--- src/rtl/pc_fetch_if.sv ---
// Fetch-stage bundle: next-PC input, instruction-memory port and decode handshake.
// The master modport belongs to pc_fetch and the slave modport to its environment.
interface pc_fetch_if;
   logic [31:0] npc;
   logic        imem_req;
   logic [31:0] imem_addr;
   logic        imem_ack;
   logic [31:0] imem_rdata;
   logic [31:0] pc;
   logic [31:0] inst;
   logic        inst_valid;
   logic        inst_ready;
   logic        fault;
   logic [1:0]  fault_cause;

   modport master (
      input  npc, imem_ack, imem_rdata, inst_ready,
      output imem_req, imem_addr, pc, inst, inst_valid, fault, fault_cause
   );

   modport slave (
      output npc, imem_ack, imem_rdata, inst_ready,
      input  imem_req, imem_addr, pc, inst, inst_valid, fault, fault_cause
   );
endinterface

--- src/rtl/pc_fetch.sv ---
// Architectural PC holder and single-outstanding instruction fetcher.
// Fetches from variable-latency imem, presents to decode, and faults on timeout or misaligned npc.
module pc_fetch #(
   parameter logic [31:0] RESET_PC = 32'h0000_3000,
   parameter int unsigned TIMEOUT  = 16,
   parameter int unsigned CNT_W    = 32
) (
   input  logic             clk,
   input  logic             rst,
   pc_fetch_if.master       bus,
   output logic [CNT_W-1:0] retired
);

   localparam int unsigned TW = $clog2(TIMEOUT + 1);
   localparam logic [TW-1:0] TMO_LAST = TW'(TIMEOUT - 1);

   typedef enum logic [1:0] {StReq, StHold, StFault} state_e;

   state_e           state_q;
   logic [31:0]      pc_q;
   logic [31:0]      inst_q;
   logic             req_q;
   logic             valid_q;
   logic             fault_q;
   logic [1:0]       cause_q;
   logic [CNT_W-1:0] ret_q;
   logic [TW-1:0]    tmo_q;

   always_ff @(posedge clk) begin
      if (rst) begin
         state_q <= StReq;
         pc_q    <= RESET_PC;
         inst_q  <= '0;
         req_q   <= 1'b0;
         valid_q <= 1'b0;
         fault_q <= 1'b0;
         cause_q <= 2'b00;
         ret_q   <= '0;
         tmo_q   <= '0;
      end else begin
         case (state_q)
            StReq: begin
               // req is low only on the first cycle out of reset
               if (!req_q) begin
                  req_q <= 1'b1;
               end else if (bus.imem_ack) begin
                  inst_q  <= bus.imem_rdata;
                  valid_q <= 1'b1;
                  req_q   <= 1'b0;
                  state_q <= StHold;
               end else if (tmo_q == TMO_LAST) begin
                  fault_q <= 1'b1;
                  cause_q <= 2'b10;
                  req_q   <= 1'b0;
                  state_q <= StFault;
               end else begin
                  tmo_q <= tmo_q + TW'(1);
               end
            end
            StHold: begin
               if (bus.inst_ready) begin
                  valid_q <= 1'b0;
                  if (|bus.npc[1:0]) begin
                     fault_q <= 1'b1;
                     cause_q <= 2'b01;
                     state_q <= StFault;
                  end else begin
                     pc_q    <= bus.npc;
                     ret_q   <= ret_q + CNT_W'(1);
                     tmo_q   <= '0;
                     req_q   <= 1'b1;
                     state_q <= StReq;
                  end
               end
            end
            StFault: begin
               req_q   <= 1'b0;
               valid_q <= 1'b0;
            end
            default: state_q <= StFault;
         endcase
      end
   end

   assign bus.imem_req    = req_q;
   assign bus.imem_addr   = pc_q;
   assign bus.pc          = pc_q;
   assign bus.inst        = inst_q;
   assign bus.inst_valid  = valid_q;
   assign bus.fault       = fault_q;
   assign bus.fault_cause = cause_q;
   assign retired         = ret_q;

endmodule

--- src/flat_wrapper.sv ---
// flat-port wrapper written by rule: the top's interface ports become plain ports
module pc_fetch_flat 
#(
   parameter logic [31:0] RESET_PC = 32'h0000_3000,
   parameter int unsigned TIMEOUT  = 16,
   parameter int unsigned CNT_W    = 32
)
  (clk, rst, retired, bus_npc, bus_imem_ack, bus_imem_rdata, bus_inst_ready, bus_imem_req, bus_imem_addr, bus_pc, bus_inst, bus_inst_valid, bus_fault, bus_fault_cause);
  pc_fetch_if bus_i ();
  input  logic clk;
  input  logic rst;
  output logic [CNT_W-1:0] retired;
  input wire logic [$bits(bus_i.npc)-1:0] bus_npc;
  input wire logic [$bits(bus_i.imem_ack)-1:0] bus_imem_ack;
  input wire logic [$bits(bus_i.imem_rdata)-1:0] bus_imem_rdata;
  input wire logic [$bits(bus_i.inst_ready)-1:0] bus_inst_ready;
  output wire logic [$bits(bus_i.imem_req)-1:0] bus_imem_req;
  output wire logic [$bits(bus_i.imem_addr)-1:0] bus_imem_addr;
  output wire logic [$bits(bus_i.pc)-1:0] bus_pc;
  output wire logic [$bits(bus_i.inst)-1:0] bus_inst;
  output wire logic [$bits(bus_i.inst_valid)-1:0] bus_inst_valid;
  output wire logic [$bits(bus_i.fault)-1:0] bus_fault;
  output wire logic [$bits(bus_i.fault_cause)-1:0] bus_fault_cause;
  assign bus_i.npc = bus_npc;
  assign bus_i.imem_ack = bus_imem_ack;
  assign bus_i.imem_rdata = bus_imem_rdata;
  assign bus_i.inst_ready = bus_inst_ready;
  assign bus_imem_req = bus_i.imem_req;
  assign bus_imem_addr = bus_i.imem_addr;
  assign bus_pc = bus_i.pc;
  assign bus_inst = bus_i.inst;
  assign bus_inst_valid = bus_i.inst_valid;
  assign bus_fault = bus_i.fault;
  assign bus_fault_cause = bus_i.fault_cause;
  pc_fetch #(.RESET_PC(RESET_PC), .TIMEOUT(TIMEOUT), .CNT_W(CNT_W)) u_core (.clk(clk), .rst(rst), .bus(bus_i), .retired(retired));
endmodule
--- config.mk ---
export PLATFORM = ihp-sg13g2
export DESIGN_NAME = pc_fetch_flat
export DESIGN_NICKNAME = d
export VERILOG_FILES = /design/src/rtl/pc_fetch_if.sv /design/src/rtl/pc_fetch.sv /design/src/flat_wrapper.sv
export SDC_FILE = /design/constraint.sdc
export NUM_CORES = 1
export LEC_CHECK = 0
export ABC_AREA = 1
export BUFFER_PORTS_ARGS = -buffer_cell sg13g2_buf_2
export CORE_UTILIZATION = 54
export DETAILED_ROUTE_END_ITERATION = 16
export PLACE_DENSITY = 0.87
export SLEW_MARGIN = 0
export SYNTH_ARGS = -nofsm -noshare
export SYNTH_HDL_FRONTEND = slang
export SYNTH_SLANG_ARGS = --single-unit
export TNS_END_PERCENT = 1
--- constraint.sdc ---
create_clock -name clk -period 4.1 [get_ports clk]
set_input_delay 0.615 -clock clk [delete_from_list [all_inputs] [get_ports clk]]
set_output_delay 0.615 -clock clk [all_outputs]
set_load 0.1 [all_outputs]
; ---- After elaboration in Yosys (flattened, before gate mapping)
; Index checks and enable logic that the tools add are counted.
[word_totals]
input_bits = 68
mem_bits_ro = 0
latch_bits = 0
reg_bits = 108
word_cells = 69
output_inout_bits = 133
mem_bits_rw = 0
n_memories = 0
[classes]
n_mul = 0
addsub = 2
mux = 33
bitwise = 2
shifts = 0
reduce_logical = 11
magnitude_cmp = 0
n_div = 0
eq_ne = 12
[ops]
columns = operator, n
row1 = adder 32 x 1 -> 32 bit (second input constant), 1
row2 = 2-to-1 mux 5 bit, 5
row3 = 2-to-1 mux 2 bit, 9
row4 = 2-to-1 mux 1 bit, 13
row5 = AND reduction 6 bit, 2
row6 = inequality test 2 bit (second input constant), 5
row7 = one-hot mux 5 bit (2 select lines), 1
row8 = AND reduction 3 bit, 3
row9 = AND reduction 4 bit, 2
row10 = inequality test 2 x 1 -> 1 bit (second input constant), 3
row11 = one-hot mux 1 bit (3 select lines), 2
row12 = one-hot mux 2 bit (3 select lines), 1
row13 = adder 5 x 1 -> 5 bit (second input constant), 1
row14 = equality test 5 x 4 -> 1 bit (second input constant), 1
row15 = one-hot mux 2 bit (2 select lines), 1
row16 = inequality test 3 x 2 -> 1 bit (second input constant), 1
row17 = nonzero test 3 bit, 1
row18 = equality test 2 x 1 -> 1 bit (second input constant), 1
row19 = equality test 2 bit (second input constant), 1
row20 = logical NOT 2 bit, 1
row21 = NOT 1 bit, 2
row22 = one-hot mux 1 bit (2 select lines), 1
row23 = nonzero test 2 bit, 1
row24 = OR reduction 2 bit, 1

; ---- Depth between registers and ports, before layout
; Gate-level depths: netlist (run 1).
[logic_depth]
depth_word = 5
mapped_depth = 15
ltp_nobuf = 14

; ---- Worst setup path before layout (run 1)
; OpenSTA, ideal clock, no wires.
[synth_path]
path_kind = input to register
start = in bus_npc[0]
end = reg u_core.ret_q[31], in the netlist u_core.retired[31]
required_ns = 3.982
t_arrival_ns = 2.289
n_path_buf = 1
cell_stages = 14
setup_time_ns = 0.118
slack_ns = 1.693
cell_sequence = nor2_1 nand3_1 buf_4 nor2_2 nand4_1 nor3_2 nand4_1 nor3_2 nand4_1 nor3_2 nand2_2 nor2b_2 nand2_1 nor2b_1
[synth_between]
elab_chain_cells = 3
[synth_rtl]
columns = element, line_no
row1 = "start, declared", flat_wrapper.sv:13  ; input wire logic [$bits(bus_i.npc)-1:0] bus_npc;
row2 = OR reduction 2 bit, pc_fetch.sv:63  ; if (|bus.npc[1:0]) begin
row3 = NOT 1 bit (no source line), -
row4 = AND reduction 3 bit (no source line), -
row5 = "end signal, assigned", pc_fetch.sv:69  ; ret_q <= ret_q + CNT_W'(1);
row6 = "end, declared", pc_fetch.sv:26  ; logic [CNT_W-1:0] ret_q;
; No other way between the ends.
; A chain may end at the register's enable or synchronous reset.

; ---- Worst setup path in the final report (run 1)
; Ends and elaborated chain as after synthesis.

==> reports/qor.txt, run 1 <==
register area share after synthesis - 59.11%
DP HPWL - 16580 um
main combinational cell family by area after synthesis - compound AO/OA/AOI/OAI gates
Critical Path AT - 2.62 ns
H-tree depth reported by CTS - 4
most frequent cells in the layout - buf_2 (200), dfrbpq_1 (108), tiehi (108)
Die Footprint - 26810 um^2
initial DRC count - 262
final net count - 946
Max Cap Viol - 0
Tapcells - 0
# DRC - 0
Simple-Gate Fraction of Synth Area - 14.80%
Compound-Gate Fraction of Synth Area - 14.82%
vias in the first global route - 4502
Peak Freq - 0.4161 GHz
FP Rows - 33
hold bufs inserted after CTS - 0
RSZ-0062 raised after global routing - no
post-CTS sizing - 0
Critical Path Source Type - input pin
pin count of the biggest net entering global routing - 17
synthesized cell area - 8950 um^2
Power Density - 208.3 nW/um^2
YS warnings - 1
chip height - 163.7 um
Tot Pwr - 2459 uW
routability congestion estimate from global placement - 0.5097
clock latency on the worst-skew pair - 0.33 ns
clk root buf - buf_4
most common cell after layout, fill and taps aside - buf_2
final setup TNS - 0 ns
min Tclk post-route - 2.403 ns
postcts setup bufs - 0
XOR/XNOR share of the synthesized area - 0%
# diodes - 0
# port buffers - 200
ratio of cells with drive above 1 in the final layout - 25.57%
Mapped Avg Cell Area - 15.65 um^2
Overall Global Routing Usage - 9.830%
worst slew pin tran - 0.2565 ns
vias per cell - 5.077
Synth cell types - 25
CTS sink count - 108
failing checks - fanout limit
CTS tree - built
Metal2 wire length - 11350 um
number of I/O pins - 201
Peak VDD IR - 1944 uV
DR pass1 iterations - 4
die width - 163.7 um
Setup Crit Path Kind - in -> reg
Crit Path Max Fanout - 5
Core Area - 15990 um^2
mux cell area share after synthesis - 0%
status - finished with violations
pins over their fanout limit - 1
Leak - 0.3354 uW
drt total wl - 19830 um
Worst EP required - 4.32 ns
first-pass GRT wire length - 29970 um
flops & latches, synth - 108
Num CTS Buffers - 17
total grt overflow - 0
post-route clock period utilization - 58.62%
final setup violation count - 0
crit-path cells - buf_2, nor2_1, nand3_1, nor2_2, nand4_1, nor3_2, nand4_1, nor3_2, nand4_1, nor3_2, nand2_2, nor2b_2, nand2_1, nor2b_1
Final Hold Viols - 0
via count - 4468
Metal4 Routed Length - 350 um
Metal3 WL post-DR - 8127 um
CP max stage delay - 0.24 ns
Area Growth Syn to Fin - 31.87%
antenna viol nets, final - 0
slowest CP cell - nand4_1
Worst setup EP type - register
per-cell routed wire length - 22.53 um
worst hold-check path type - reg -> reg
Slew HR - 89.77%
clk buf depth - 2
cells after synthesis - 572
Initial Util - 55.99%
Setup Skew - 0.003946 ns
initial antenna violation count - 0
Worst-path clk slew - 0.04 ns
Max Slew Vio Count - 0
[state kept, by name (all words and copies together), names as in the netlist]
name                    count
u_core.bus.fault            1
u_core.bus.fault_cause      2
u_core.bus.imem_addr       32
u_core.bus.imem_req         1
u_core.bus.inst            32
u_core.bus.inst_valid       1
u_core.retired             32
u_core.state_q              2
u_core.tmo_q                5
[cell type report]
| class | instances | area [um^2] |
|---|---|---|
| Tie cell | 108 | 783.8 |
| Clock inverter | 4 | 21.77 |
| Multi-Input combinational cell | 301 | 2651 |
| Inverter | 103 | 566.1 |
| Timing Repair Buffer | 239 | 2097 |
| Sequential cell | 108 | 5291 |
| Clock buffer | 17 | 391.9 |
| Fill cell | 712 | 4184 |
[cells by family after synthesis]
family          after synthesis
buf+inv                     162
simple gates                156
compound gates              145
flops                       108
other cells                   1
[cells in the mapped netlist]
master | n | share of area [%]
and3_1 | 3 | 0.43
dfrbpq_1 | 108 | 59
nand2_1 | 29 | 2.4
inv_4 | 1 | 0.12
nor2_1 | 55 | 4.5
tiehi | 1 | 0.081
nor3_2 | 3 | 0.55
and4_1 | 1 | 0.16
inv_1 | 102 | 6.2
nand2_2 | 1 | 0.12
or4_1 | 1 | 0.16
nor3_1 | 39 | 4.0
nand4_1 | 4 | 0.49
a221oi_1 | 2 | 0.32
buf_4 | 1 | 0.16
nand3_1 | 6 | 0.61
buf_1 | 58 | 4.7
a21oi_1 | 76 | 7.7
nand2b_1 | 2 | 0.20
nor2b_1 | 5 | 0.51
o21ai_1 | 67 | 6.8
nor4_1 | 1 | 0.12
and2_1 | 3 | 0.30
nor2_2 | 2 | 0.24
nor2b_2 | 1 | 0.14
[per-layer routing]
metal	GRT usage, %	vias up	share of wire, %
Metal2	26.99	1992	57
Metal5	0	-	0
Metal3	13.82	80	41
Metal1	-	2396	-
Metal4	0	0	1.8
[where the power goes]
group          switching (uW)  internal (uW)
registers                22.0           1500
logic                     310           84.1
clock network             243            297
total                     576           1880
[worst max-delay path: cells and delay by family]
| kind | cells | cell delay, ns |
|---|---|---|
| AND/OR/NAND/NOR | 13 | 1.94 |
| buffers and inverters | 1 | 0.06 |
[final timing paths]
| kind | start | end | slack [ns] | cells past startpoint |
|---|---|---|---|---|
| max | bus_npc[0] | u_core.retired[31] | 1.70 | 14 |
| min | u_core.tmo_q[4] | u_core.tmo_q[4] | 0.29 | 2 |
| max reg2reg | u_core.state_q[0] | u_core.retired[31] | 1.79 | 14 |
| min reg2reg | u_core.tmo_q[4] | u_core.tmo_q[4] | 0.29 | 2 |
[stage by stage]
step	utilization (%)	area [um^2]	setup WS (ns)	instances	hold WS, ns
floorplan	-	9727	1.693	679	0.2554
global placement	71.24	11390	1.467	859	0.2655
detailed placement	71.24	11390	1.383	859	0.2767
CTS	73.83	11800	1.727	880	0.2895
global route	73.83	11800	1.450	880	0.3065
finish	73.83	11800	1.697	880	0.2858
Note: power is estimated with default switching activity, not from simulation.
==> run 2: changes to the inputs <==
--- a/config.mk
+++ b/config.mk
@@ -7,9 +7,9 @@
 export LEC_CHECK = 0
 export ABC_AREA = 1
 export BUFFER_PORTS_ARGS = -buffer_cell sg13g2_buf_2
-export CORE_UTILIZATION = 54
+export CORE_UTILIZATION = 50
 export DETAILED_ROUTE_END_ITERATION = 16
-export PLACE_DENSITY = 0.87
+export PLACE_DENSITY = 0.81
 export SLEW_MARGIN = 0
 export SYNTH_ARGS = -nofsm -noshare
 export SYNTH_HDL_FRONTEND = slang
==> constraint.sdc (replaced) <==
create_clock -name clk -period 2.4 [get_ports clk]
set_input_delay 0.36 -clock clk [delete_from_list [all_inputs] [get_ports clk]]
set_output_delay 0.36 -clock clk [all_outputs]
set_load 0.1 [all_outputs]
==> reports/qor.txt, run 2 (synthesized netlist as in run 1, its figures left out) <==
first-pass GRT wire length - 29870 um (was 29970 um)
Critical Path AT - 2.43 ns (was 2.62 ns)
die width - 168.8 um (was 163.7 um)
clk root buf - buf_4 (unchanged)
# DRC - 0 (unchanged)
initial antenna violation count - 0 (unchanged)
min Tclk post-route - 2.222 ns
status - finished with violations (unchanged)
Final Util - 67.06% (was 73.83%)
crit-path cells - inv_4, nor2_2, nand3_1, nor2_2, nand4_1, nor3_2, nand4_1, nor3_2, nand4_1, nor3_2, nand3_1, nand2_1, nand2_1, nor2b_1 (was buf_2, nor2_1, nand3_1, nor2_2, nand4_1, nor3_2, nand4_1, nor3_2, nand4_1, nor3_2, nand2_2, nor2b_2, nand2_1, nor2b_1)
clock latency on the worst-skew pair - 0.33 ns (about the same)
CTS tree - built (unchanged)
pin count of the biggest net entering global routing - 17 (unchanged)
vias in the first global route - 4458 (was 4502)
Power Density - 354.5 nW/um^2 (was 208.3 nW/um^2)
final setup TNS - 0 ns (unchanged)
chip height - 168.8 um (was 163.7 um)
most frequent cells in the layout - buf_2 (200), dfrbpq_1 (108), tiehi (108) (unchanged)
slowest CP cell - nand4_1 (unchanged)
number of I/O pins - 201 (unchanged)
most common cell after layout, fill and taps aside - buf_2 (unchanged)
Metal4 Routed Length - 268 um (was 350 um)
Setup Crit Path Kind - reg -> reg (was in -> reg)
Final Hold Viols - 0 (unchanged)
Tapcells - 0 (unchanged)
Metal3 WL post-DR - 7899 um (was 8127 um)
via count - 4466 (was 4468)
post-route clock period utilization - 92.60%
CP max stage delay - 0.26 ns (was 0.24 ns)
Die Footprint - 28490 um^2 (was 26810 um^2)
Crit path max-delay family - simple AND/OR/NAND/NOR gates (unchanged)
Metal2 wire length - 11510 um (was 11350 um)
drt total wl - 19680 um (was 19830 um)
Num CTS Buffers - 17 (unchanged)
Worst-path clk slew - 0.04 ns (about the same)
Crit Path Max Fanout - 5 (unchanged)
RSZ-0062 raised after global routing - no (unchanged)
antenna viol nets, final - 0 (unchanged)
Worst EP required - 2.61 ns (was 4.32 ns)
Overall Global Routing Usage - 9.243% (was 9.830%)
clk buf depth - 2 (unchanged)
Max Cap Viol - 0 (unchanged)
initial DRC count - 247 (was 262)
Peak VDD IR - 4850 uV (was 1944 uV)
per-cell routed wire length - 22.24 um (was 22.53 um)
H-tree depth reported by CTS - 4 (unchanged)
placed cell area - 11400 um^2 (was 11390 um^2)
Peak Freq - 0.4500 GHz
Critical Path Source Type - register (was input pin)
worst hold-check path type - in -> reg (was reg -> reg)
FP Rows - 35 (was 33)
CTS sink count - 108 (unchanged)
DP HPWL - 16550 um (was 16580 um)
Area Growth Syn to Fin - 32.27% (was 31.87%)
final setup violation count - 0 (unchanged)
hold bufs inserted after CTS - 0 (unchanged)
post-CTS sizing - 0 (unchanged)
Slew HR - 87.61% (was 89.77%)
DR pass1 iterations - 4 (unchanged)
post-route cell area - 11840 um^2 (was 11800 um^2)
# port buffers - 200 (unchanged)
Initial Util - 50.70% (was 55.99%)
failing checks - fanout limit (unchanged)
WHS - 0.2296 ns (was 0.2858 ns)
postcts setup bufs - 0 (unchanged)
Worst setup EP type - register (unchanged)
Leak - 0.4245 uW (was 0.3354 uW)
pins over their fanout limit - 1 (unchanged)
Max Slew Vio Count - 0 (unchanged)
final net count - 951 (was 946)
total grt overflow - 0 (unchanged)
routability congestion estimate from global placement - 0.5114 (was 0.5097)
worst path bufs/invs - 1 (unchanged)
vias per cell - 5.046 (was 5.077)
worst slew pin tran - 0.3108 ns (was 0.2565 ns)
Core Area - 17650 um^2 (was 15990 um^2)
# diodes - 0 (unchanged)
dpl ws - 0.008445 ns (was 1.383 ns)
ratio of cells with drive above 1 in the final layout - 25.42% (was 25.57%)
min setup slack post-route - 0.1777 ns (was 1.697 ns)
Setup Skew - 0.003407 ns (was 0.003946 ns)
## run 2: changes by cell type in the layout (fill, tap and decap cells not counted), sizes merged
cell | previous run | this run
buf | 256 | 261
## run 2: worst register-to-register path: stages, from the launching register on
cell and delay [ns]:
dfrbpq_1 0.25, inv_4 0.05, nor2_2 0.09, nand3_1 0.16
nor2_2 0.09, nand4_1 0.17, nor3_2 0.16, nand4_1 0.26
nor3_2 0.17, nand4_1 0.21, nor3_2 0.19, nand3_1 0.11
nand2_1 0.06, nand2_1 0.07, nor2b_1 0.07
## run 2: worst paths after layout
check / cells past startpoint / to / slack (ns) / startpoint
worst max-delay path: 14 / u_core.retired[31] / 0.18 / u_core.state_q[0]
worst min-delay path: 3 / u_core.bus.inst[10] / 0.23 / bus_imem_rdata[10]
worst max register to register: 14 / u_core.retired[31] / 0.18 / u_core.state_q[0]
worst min register to register: 2 / u_core.tmo_q[4] / 0.28 / u_core.tmo_q[4]
## run 2: cell type report
type / instances / area [um^2]
Multi-Input combinational cell: 301 / 2651
Fill cell: 899 / 5815
Sequential cell: 108 / 5291
Timing Repair Buffer: 244 / 2134
Inverter: 103 / 566.1
Clock buffer: 17 / 391.9
Clock inverter: 4 / 21.77
Tie cell: 108 / 783.8
## run 2: through the flow
stage / cells / power (uW)
6_report: 885 / 4197
5_1_grt: 885 / 4339
4_1_cts: 882 / 4219
3_5_place_dp: 861 / 3299
3_3_place_gp: 861 / 3282
2_1_floorplan: 679 / 3128
## run 2: per-layer routing
metal   part of all wire, %  global-route usage, %
Metal4                  1.4                      0
Metal2                   58                  25.30
Metal5                    0                      0
Metal3                   40                  13.09
## run 2: power breakdown
part	internal [uW]	switching, uW
sequential	2560	36.8
combinational	144	527
clock	508	416
